[config.mk]
export PLATFORM = asap7
export DESIGN_NAME = fetch_queue
export DESIGN_NICKNAME = d
export VERILOG_FILES = /design/src/rtl/fetch_queue.sv
export SDC_FILE = /design/constraint.sdc
export NUM_CORES = 1
export LEC_CHECK = 0
export ABC_CLOCK_PERIOD_IN_PS = 370
export BUFFER_PORTS_ARGS = -buffer_cell BUFx2_ASAP7_75t_R
export CORE_ASPECT_RATIO = 1.4
export CORE_MARGIN = 1
export CORE_UTILIZATION = 45
export CORNER = BC
export CTS_BUF_LIST = BUFx4_ASAP7_75t_R BUFx8_ASAP7_75t_R
export DETAILED_ROUTE_END_ITERATION = 8
export PLACE_DENSITY_LB_ADDON = 0.2
export SYNTH_ARGS = -nofsm -noshare
export SYNTH_HDL_FRONTEND = slang
export SYNTH_SLANG_ARGS = --single-unit
[constraint.sdc]
# times in ps, capacitances in fF
create_clock -name clk -period 370 [get_ports clk]
set_clock_uncertainty 20 [all_clocks]
set_input_delay 74 -clock clk [delete_from_list [all_inputs] [get_ports clk]]
set_output_delay 74 -clock clk [all_outputs]
set_load 3 [all_outputs]
[src/rtl/fetch_queue.sv]
// Instruction fetch queue: issues sequential fetches to instruction memory,
// buffers {instr, pc} responses in a DEPTH-entry circular buffer for decode,
// predecodes unconditional B words to steer fetch early, and flushes on
// an external redirect.
//
// Ports:
//   clk, reset         clock (rising edge), asynchronous active-high reset
//   im_req, im_addr    fetch request and byte address to instruction memory
//   im_data            instruction word, valid one cycle after im_req
//   redirect(_pc)      taken branch/jump from decode/execute and its target
//   id_valid/id_ready  head-entry handshake with decode
//   id_instr, id_pc    head instruction and its address (NOP/0 when empty)
//   count              number of occupied entries
module fetch_queue #(
  parameter int unsigned       DATA_W   = 32,
  parameter int unsigned       ADDR_W   = 32,
  parameter int unsigned       DEPTH    = 4,
  parameter logic [ADDR_W-1:0] RESET_PC = '0
) (
  input  logic                     clk,
  input  logic                     reset,
  output logic                     im_req,
  output logic [ADDR_W-1:0]        im_addr,
  input  logic [DATA_W-1:0]        im_data,
  input  logic                     redirect,
  input  logic [ADDR_W-1:0]        redirect_pc,
  output logic                     id_valid,
  input  logic                     id_ready,
  output logic [DATA_W-1:0]        id_instr,
  output logic [ADDR_W-1:0]        id_pc,
  output logic [$clog2(DEPTH):0]   count
);

  localparam int unsigned       PTR_W = $clog2(DEPTH);
  localparam int unsigned       CNT_W = PTR_W + 1;
  localparam logic [DATA_W-1:0] NOP   = DATA_W'(32'hC800_0000);
  localparam logic [6:0]        OP_B  = 7'b1100000;
  localparam logic [ADDR_W-1:0] ALIGN = ~ADDR_W'(3);

  logic [ADDR_W-1:0] r_pc;
  logic              r_inflight;
  logic [ADDR_W-1:0] r_inflight_pc;
  logic [PTR_W-1:0]  r_wptr;
  logic [PTR_W-1:0]  r_rptr;
  logic [CNT_W-1:0]  r_count;
  logic [DATA_W-1:0] r_mem_instr [DEPTH];
  logic [ADDR_W-1:0] r_mem_pc    [DEPTH];

  logic [CNT_W:0]    w_occupied;
  logic              w_req;
  logic              w_valid;
  logic              w_deq;
  logic              w_enq;
  logic              w_is_b;
  logic [ADDR_W-1:0] w_b_off;
  logic [ADDR_W-1:0] w_b_target;
  logic [ADDR_W-1:0] w_pc_next;

  // Entries already held or promised by an outstanding request.
  assign w_occupied = {1'b0, r_count} + (CNT_W+1)'(r_inflight);
  assign w_req      = !reset && !redirect && (w_occupied < (CNT_W+1)'(DEPTH));
  assign w_valid    = (r_count != '0);
  assign w_deq      = w_valid && id_ready;
  // A response arriving in a redirect cycle belongs to the flushed path.
  assign w_enq      = r_inflight && !redirect;
  assign w_is_b     = w_enq && (im_data[31:25] == OP_B);
  assign w_b_off    = ADDR_W'($signed(im_data[15:0]));
  assign w_b_target = (r_inflight_pc + w_b_off) & ALIGN;

  // Fetch PC priority: redirect, then B predecode, then sequential advance.
  always_comb begin
    w_pc_next = r_pc;
    if (redirect) begin
      w_pc_next = redirect_pc & ALIGN;
    end else if (w_is_b) begin
      w_pc_next = w_b_target;
    end else if (w_req) begin
      w_pc_next = r_pc + ADDR_W'(4);
    end
  end

  // Control state: fetch PC, in-flight tracking, pointers and occupancy.
  always_ff @(posedge clk or posedge reset) begin
    if (reset) begin
      r_pc          <= RESET_PC;
      r_inflight    <= 1'b0;
      r_inflight_pc <= '0;
      r_wptr        <= '0;
      r_rptr        <= '0;
      r_count       <= '0;
    end else begin
      r_pc <= w_pc_next;
      // A B word kills the request issued alongside it (wrong path).
      r_inflight <= w_req && !w_is_b;
      if (w_req) begin
        r_inflight_pc <= r_pc;
      end
      if (redirect) begin
        r_wptr  <= '0;
        r_rptr  <= '0;
        r_count <= '0;
      end else begin
        if (w_enq) begin
          r_wptr <= r_wptr + PTR_W'(1);
        end
        if (w_deq) begin
          r_rptr <= r_rptr + PTR_W'(1);
        end
        r_count <= r_count + CNT_W'(w_enq) - CNT_W'(w_deq);
      end
    end
  end

  // Entry storage; contents are only observed while count is non-zero.
  always_ff @(posedge clk) begin
    if (w_enq) begin
      r_mem_instr[r_wptr] <= im_data;
      r_mem_pc[r_wptr]    <= r_inflight_pc;
    end
  end

  assign im_req   = w_req;
  assign im_addr  = r_pc;
  assign id_valid = w_valid;
  assign id_instr = w_valid ? r_mem_instr[r_rptr] : NOP;
  assign id_pc    = w_valid ? r_mem_pc[r_rptr] : '0;
  assign count    = r_count;

endmodule

* Word level (Yosys, flattened, before mapping) *
Memory sizes are Yosys's and may differ from the RTL's.
Index checks and enable logic that the tools add are counted.

word-level totals
  register bits after elaboration = 72
  RAM bits = 256
  input port bits = 68
  output and inout port bits = 101
  memories = 2

operators by class
  add/sub/neg operators = 7
  $lt $le $gt $ge = 1
  equality and inequality tests = 1
  multiplexer cells = 12
  reductions and logical operators = 13

memories
  memory       words  width  rd ports  clocked after memory_dff  write ports  line  source
  r_mem_instr  4      32     1         0                         1            46    logic [DATA_W-1:0] r_mem_instr [DEPTH];
  r_mem_pc     4      32     1         0                         1            47    logic [ADDR_W-1:0] r_mem_pc [DEPTH];

operator list
  kind                     count
  $mux W32                 5
  $add A32 B3 Y32 const B  1
  $add A32 B32 Y32         1
  $mux W2                  4
  $eq A7 B7 Y1 const B     1
  $logic_and A1 B1 Y1      6
  $reduce_bool A3 Y1       2
  $add A2 B1 Y2 const B    2
  $add A3 B1 Y4            1
  $lt A4 B3 Y1 const B     1
  $reduce_bool A2 Y1       2
  $add A3 B1 Y3            1
  $logic_not A1 Y1         3
  $mux W3                  1
  $sub A3 B1 Y3            1
  $mux W1                  2

* Logic depth before layout (Yosys ltp) *
Gate-level depths: netlist of the first run.

  word-level depth = 6
  gate-level depth with buffers = 11
  mapped depth without buffers = 9

* Least setup slack after synthesis of the first run *
Ideal clock, no wire load.

  kind = register -> register
  start point = reg r_pc[5], in the netlist im_addr[5]
  end point = reg r_pc[30], in the netlist im_addr[30]
  setup time = 5.9 ps
  data arrival time = 314.7 ps
  data required time = 344.1 ps
  slack = 29.4 ps
  stages on the path, launching flop included = 11
  buffers on the path = 1
  path through = DFFASRHQNx1 -> OR5x1 -> BUFx6f -> OR3x2 -> OR4x2 -> OR3x2 -> OR4x1 -> OR3x1 -> AND2x2 -> AO21x1 -> AO222x2

between the ends
  cells in the longest elaborated chain, start to end = 4

RTL lines
  element                 line  source
  start, declared         40    logic [ADDR_W-1:0] r_pc;
  start signal, assigned  92    r_pc <= w_pc_next;
  $add A32 B3 Y32         78    w_pc_next = r_pc + ADDR_W'(4);
  $mux W32                77    end else if (w_req) begin
  $mux W32                75    end else if (w_is_b) begin
  $mux W32                73    if (redirect) begin

No other way between the ends. The select of a mux whose other input is x is not followed.
A chain may end at the register's enable or synchronous reset.

* Final worst setup path of the first run *
  start point = reg r_rptr[0]
  end point = out id_instr[25]

between the ends
  cells in the longest elaborated chain, start to end = 2

RTL lines
  element                 line  source
  start, declared         44    logic [PTR_W-1:0] r_rptr;
  start signal, assigned  107   r_rptr <= r_rptr + PTR_W'(1);
  $mem_v2 Z4 W32          -
  $mux W32                125   assign id_instr = w_valid ? r_mem_instr[r_rptr] : NOP;
  end, declared           29    output logic [DATA_W-1:0] id_instr,

No other way between the ends.

==> results.txt, run 1 <==
reg2reg end: im_addr[30]
first-pass GRT wire length: 8840 µm
Seq pwr share: 36.8%
H-tree depth: 2
Comb power frac: 46.5%
fraction of registers with async set/reset: 21.52%
Worst-Margin Slew: 133.3 ps
maxcap violations: 0
DRT iter0 DRCs: 370
final hold viol count: 0
ys flop type: DFFHQNx1
Synth Area per Inst: 0.1265 µm²
violated checks: negative setup slack
worst hold path type: in2reg
Netlist Area Pre-Place: 255.7 µm²
GRT Total Usage: 10.36%
CTS Buffer Depth: 3
most common cell after layout, fill and taps aside: NAND2x1
power consumption: 6.458 mW
maximum VDD drop: 6634 µV
total gr overflow: 0
antenna viol nets, final: 0
Worst-path clk slew: 13 ps
area grow syn2layout: 10.35%
share of cells above drive strength 1: 41.63%
die width: 22.14 µm
starting density of the core: 45.32%
vias in the first global route: 16900
Syn. warnings: 1
Clk pwr share: 16.7%
HPWL after detailed placement: 3900 µm
CP endpoint kind: primary output
Int Pwr: 4.198 mW
Pleak: 182.3 nW
Min Clock Period, post-route: 379.3 ps
Cells after Synth: 2021
Critical R2R Launch: im_addr[6]
vias per cell: 7.485
IO buf count: 162
io pins: 169
core area: 564.1 µm²
Worst Reg-to-Reg Cells: 9
#FFs+latches synth: 316
startpoint types: register
worst setup margin: -9.348 ps
worst min-delay path startpoint: redirect_pc[11]
P_sw: 2.260 mW
Net Sw Frac: 34.99%
Seq/Total Area, Yosys: 38.37%
Worst slew margin: 58.35%
die area: 668.8 µm²
CTS tree: done
# fillers: 3011
most frequent cells in the layout: NAND2x1, DFFHQNx1, OA21x2, INVx1, AO21x1
root buf cell: BUFx8
M2 Routed Length: 2236 µm
total power divided by cell area: 22890 nW/µm²
clock sinks: 316
n_diodes: 0
nets: 2259
vias: 18140
CP arrival: 285 ps
setup TNS: -42.35 ps
Max Freq: 2.636 GHz
worst-path maximum fanout: 76
Die Ht: 30.20 µm
Pre-antenna DRT Iters: 4
Setup violations, final: 6
Final Cycle Share: 102.5%
worst skew pair latency: 64 ps
CTS Buf Count: 37
kind of critical path: reg2out
Hold Path Cell Cnt: 3
Rows: 104
DRC Markers: 0
drt wl/cell: 2.398 µm
Hold EP: im_addr[11]
drt total wl: 5811 µm
GP Congestion: 0.5578
Reg2Reg Setup Slack: 18 ps
status: complete, but fails checks
largest net degree at the start of global routing: 88
WL M3: 2884 µm
required time of the critical path: 276 ps
post-synth cell types: 45
fin. max-slew vios: 0
routed wl M4: 528 µm
==> area by class of cell <==
class / instances / area (µm²) / area share (%)
multi-input combinational: 1333 / 137.4 / 48.72
sequential: 316 / 98.09 / 34.77
timing repair buffer: 227 / 19.11 / 6.775
inverter: 203 / 8.908 / 3.158
clock buffer: 56 / 8.777 / 3.111
tap: 208 / 6.065 / 2.150
tie: 72 / 3.149 / 1.116
clock inverter: 8 / 0.5686 / 0.2016
==> repair_timing <==
| item | CTS | global route |
|---|---|---|
| hold buffers | 1 | 0 |
| cloned | 1 | 1 |
| setup buffers | 2 | 1 |
| setup endpoints to repair | 17 | 32 |
| gates resized for setup | 21 | 3 |
| pin swaps | 21 | 2 |
| endpoints found under the hold margin | 1 | 0 |
==> registers in the layout, summed over array words and instances (netlist names) <==
name / flops
r_mem_instr: 128
count: 3
r_inflight_pc: 30
im_addr: 30
r_wptr: 2
r_rptr: 2
r_inflight: 1
r_mem_pc: 120
==> stage by stage <==
| step | util, % | hold slack (ps) | worst slack (ps) | cell area, µm² | instances |
|---|---|---|---|---|---|
| global placement | 47.95 | 16.12 | 23.73 | 270.5 | 2353 |
| global route | 50.02 | 0.3214 | -0.3430 | 282.1 | 2423 |
| floorplan | - | 15.46 | 29.35 | 258.7 | 2091 |
| detailed placement | 47.95 | 16.57 | 23.35 | 270.5 | 2353 |
| CTS | 49.92 | 0.1157 | 7.811 | 281.6 | 2421 |
| finish | 50.02 | 4.667 | -9.348 | 282.1 | 2423 |
==> synthesized netlist by cell type (4+ instances only) <==
library cell / count / area, µm²
DFFHQNx1: 248 / 72.32
INVx1: 203 / 8.879
OR5x1: 5 / 0.5832
AO22x1: 12 / 1.575
AOI21x1: 27 / 3.149
XNOR2x2: 63 / 10.10
AND2x2: 129 / 11.28
XOR2x2: 15 / 2.406
OA211x2: 150 / 17.50
DFFASRHQNx1: 68 / 25.78
NAND2x1: 274 / 23.97
OA21x2: 208 / 21.23
AND5x1: 4 / 0.4666
AO21x1: 180 / 15.75
AO221x1: 7 / 1.021
OAI21x1: 22 / 2.566
AOI211x1: 6 / 1.050
BUFx4f: 5 / 0.5832
OR3x1: 31 / 2.712
AO32x1: 9 / 1.050
AOI221x1: 4 / 0.8165
AND3x1: 28 / 2.449
OR4x1: 7 / 0.7144
BUFx2: 159 / 11.59
NOR2x1: 83 / 7.261
AND4x1: 17 / 1.735
OAI22x1: 8 / 1.166
OR2x2: 19 / 1.662
==> worst max-delay path: stages (launching register included) <==
cell and delay, ps:
DFFASRHQNx1 56, BUFx3 21, BUFx10 22, NAND2x1 27, OA211x2 23, OA21x2 16
BUFx2 17
==> per-layer routing <==
metal / vias up / global-route usage (%) / part of all wire [%]
M5: 0 / 2.175 / 2.8
M3: 952 / 21.74 / 50
M1: 6999 / - / -
M2: 10060 / 23.70 / 38
M6: 0 / 0 / 0
M7: - / 0 / 0
M4: 122 / 2.662 / 9.1
==> power by group through the flow <==
stage / clock [mW] / combinational, mW / sequential, mW
after floorplan: 0 / 2.51 / 2.29
after global placement: 0 / 2.93 / 2.40
after detailed placement: 0 / 2.95 / 2.41
after CTS: 1.09 / 3.00 / 2.38
after global routing: 1.13 / 3.13 / 2.41
final: 1.08 / 3.00 / 2.38
==> how the worst max path moves through the flow <==
| stage | start | to | slack (ps) | cells after the start |
|---|---|---|---|---|
| after floorplan | im_addr[5] | im_addr[30] | 29 | 10 |
| after global placement | im_addr[6] | im_addr[30] | 24 | 9 |
| after detailed placement | im_addr[6] | im_addr[30] | 23 | 9 |
| after CTS | r_rptr[0] | id_pc[25] | 8 | 4 |
| after global routing | r_rptr[0] | id_instr[25] | -0.3 | 6 |
| final | r_rptr[0] | id_instr[25] | -9 | 6 |
==> cell families (layout without fill, tap and decap cells) <==
family,count (synthesis),after routing,synth area share (%)
buffers and inverters,370,494,8.360
DFF,316,316,38.37
adders and majority gates,1,1,0.07984
AOI/OAI and AO/OA,643,643,26.89
and+or+nand+nor,611,611,21.37
xor gates and xnor gates,78,78,4.893
other,2,72,0.03422
(Power assumes the default switching activity.)
==> inputs of run 2 (changes only) <==
Settings changed: BUFFER_PORTS_ARGS -buffer_cell BUFx2_ASAP7_75t_R to unset, CELL_PAD_IN_SITES_DETAIL_PLACEMENT set to 1, CELL_PAD_IN_SITES_GLOBAL_PLACEMENT set to 1, DONT_BUFFER_PORTS set to 1.
==> results.txt, run 2 (synthesis results as in run 1) <==
status: finished, final reports clean
Rows: 104
CP endpoint kind: primary output
kind of critical path: reg2out
CP arrival: 276 ps
setup TNS: 0 ps
io pins: 169
DRT iter0 DRCs: 298
M4 usage: 2.626%
CP peak stage delay: 49 ps
final hold viol count: 0
CTS tree: done
total gr overflow: 0
Largest register FFs: 128
Most Crowded Layer GR: M2
RSZ-0062 raised after global routing: false
post-layout util: 48.01%
starting density of the core: 45.32%
vias: 17770
worst hold path type: in2reg
Clk pwr share: 17.0%
most common cell after layout, fill and taps aside: NAND2x1
Net Sw Frac: 35.49%
nets: 2136
die area: 668.8 µm²
clock sinks: 316
die width: 22.14 µm
worst-path maximum fanout: 122
Worst path slowest cell: DFFASRHQNx1
drt total wl: 6095 µm
area of the multi-input gates: 136.2 µm²
P_sw: 2.170 mW
DRC Markers: 0
startpoint types: register
IO buf count: 0
M3 Resource Use GR: 23.21%
GRT Total Usage: 10.88%
Reg2Reg Setup Slack: 33 ps
CTS Buf Count: 37
CTS Buffer Depth: 3
vias in the first global route: 16790
FF+latch area: 98.09 µm²
Final Cycle Share: 99.98%
Int Pwr: 3.944 mW
H-tree depth: 2
Worst slew margin: 47.59%
worst skew pair latency: 63 ps
Largest Register: r_mem_instr
maxcap violations: 0
antenna viol nets, final: 0
GP Congestion: 0.5630
HPWL after detailed placement: 4042 µm
Max Freq: 2.703 GHz
Placed Instances: 2182
largest net degree at the start of global routing: 123
Comb power frac: 44.2%
Top Registers: r_mem_instr x128, r_mem_pc x120
fin. max-slew vios: 0
Setup violations, final: 0
Min Clock Period, post-route: 369.9 ps
share of cells above drive strength 1: 37.00%
most frequent cells in the layout: NAND2x1, DFFHQNx1, OA21x2, INVx1, AO21x1
critical path, cell by cell: BUFx3 -> BUFx24 -> NAND2x1 -> OA211x2 -> OA21x2
Hold Path Cell Cnt: 2
n_diodes: 0
Worst Reg-to-Reg Cells: 9
root buf cell: BUFx8
vias per cell: 7.727
# fillers: 3698
Worst-path clk slew: 12 ps
required time of the critical path: 276 ps
first-pass GRT wire length: 9234 µm
Pleak: 173.5 nW
maximum VDD drop: 6989 µV
drt wl/cell: 2.650 µm
Pre-antenna DRT Iters: 4
total power divided by cell area: 22580 nW/µm²
Die Ht: 30.20 µm
area grow syn2layout: 5.925%
Seq pwr share: 38.8%
M2 Resource Use GR: 25.05%
Worst-Margin Slew: 167.7 ps
core area: 564.1 µm²
final cell count without fillers: 2300
## run 2: changes by cell type in the layout (fill, tap and decap cells not counted), moves of 4 or more
| cell | change |
|---|---|
| BUFx2 | -111 |
| BUFx3 | -12 |
| BUFx8 | -4 |
| INVx1 | +4 |
| NAND2x1 | +21 |
| NAND2x2 | -21 |
## run 2: critical path: cells and delay by family (launching register included)
| family | cells | cell delay [ps] |
|---|---|---|
| buffers and inverters | 2 | 47 |
| AOI/OAI and AO/OA | 2 | 44 |
| and+or+nand+nor | 1 | 29 |
| DFF | 1 | 49 |
## run 2: final cells by class
type	instances	area share [%]
multi-input cells	1333	50.30
clock buffers	54	3.058
clock inverters	10	0.2046
well taps	208	2.240
tie cells	72	1.163
inverters	203	3.290
flip-flops and latches	316	36.22
repair buffers	104	3.521
## run 2: worst paths after layout
path,startpoint,endpoint
max,r_rptr[0],id_pc[23]
min,im_data[1],r_mem_instr[1][1]
max reg2reg,im_addr[3],im_addr[30]
min reg2reg,r_mem_pc[2][30],r_mem_pc[2][30]
max in group asynchronous,reset,r_inflight_pc[26]
min in group asynchronous,reset,count[0]
## run 2: repair_timing
| action | CTS | global route |
|---|---|---|
| gates resized for setup | 0 | 3 |
| hold buffers | 52 | 0 |
| endpoints found under the setup margin | 0 | 22 |
| hold endpoints to repair | 118 | 0 |
| setup buffers | 0 | 2 |
## run 2: layer usage
metal | share of wire, % | wire length, µm
M2 | 40 | 2426
M3 | 50 | 3048
M4 | 7.8 | 476
M5 | 2.3 | 143
M6 | 0 | 0
M7 | 0 | 0
## run 2: power by group through the flow
stage	Sequential, mW	Combinational [mW]	Clock, mW
2_1_floorplan	2.29	2.51	0
3_3_place_gp	2.41	2.66	0
3_5_place_dp	2.41	2.68	0
4_1_cts	2.37	2.71	1.05
5_1_grt	2.40	2.82	1.09
6_report	2.37	2.70	1.04
## run 2: through the flow
step / setup slack, ps / area (µm²) / hold slack (ps) / total power [mW]
finish: 0.05881 / 270.8 / 4.396 / 6.114
global route: 1.278 / 270.8 / 0.3031 / 6.315
CTS: 2.756 / 270.5 / 0.01029 / 6.137
detailed placement: 33.46 / 257.9 / 16.53 / 5.093
global placement: 36.05 / 257.9 / 16.14 / 5.065
floorplan: 29.35 / 258.7 / 15.46 / 4.807
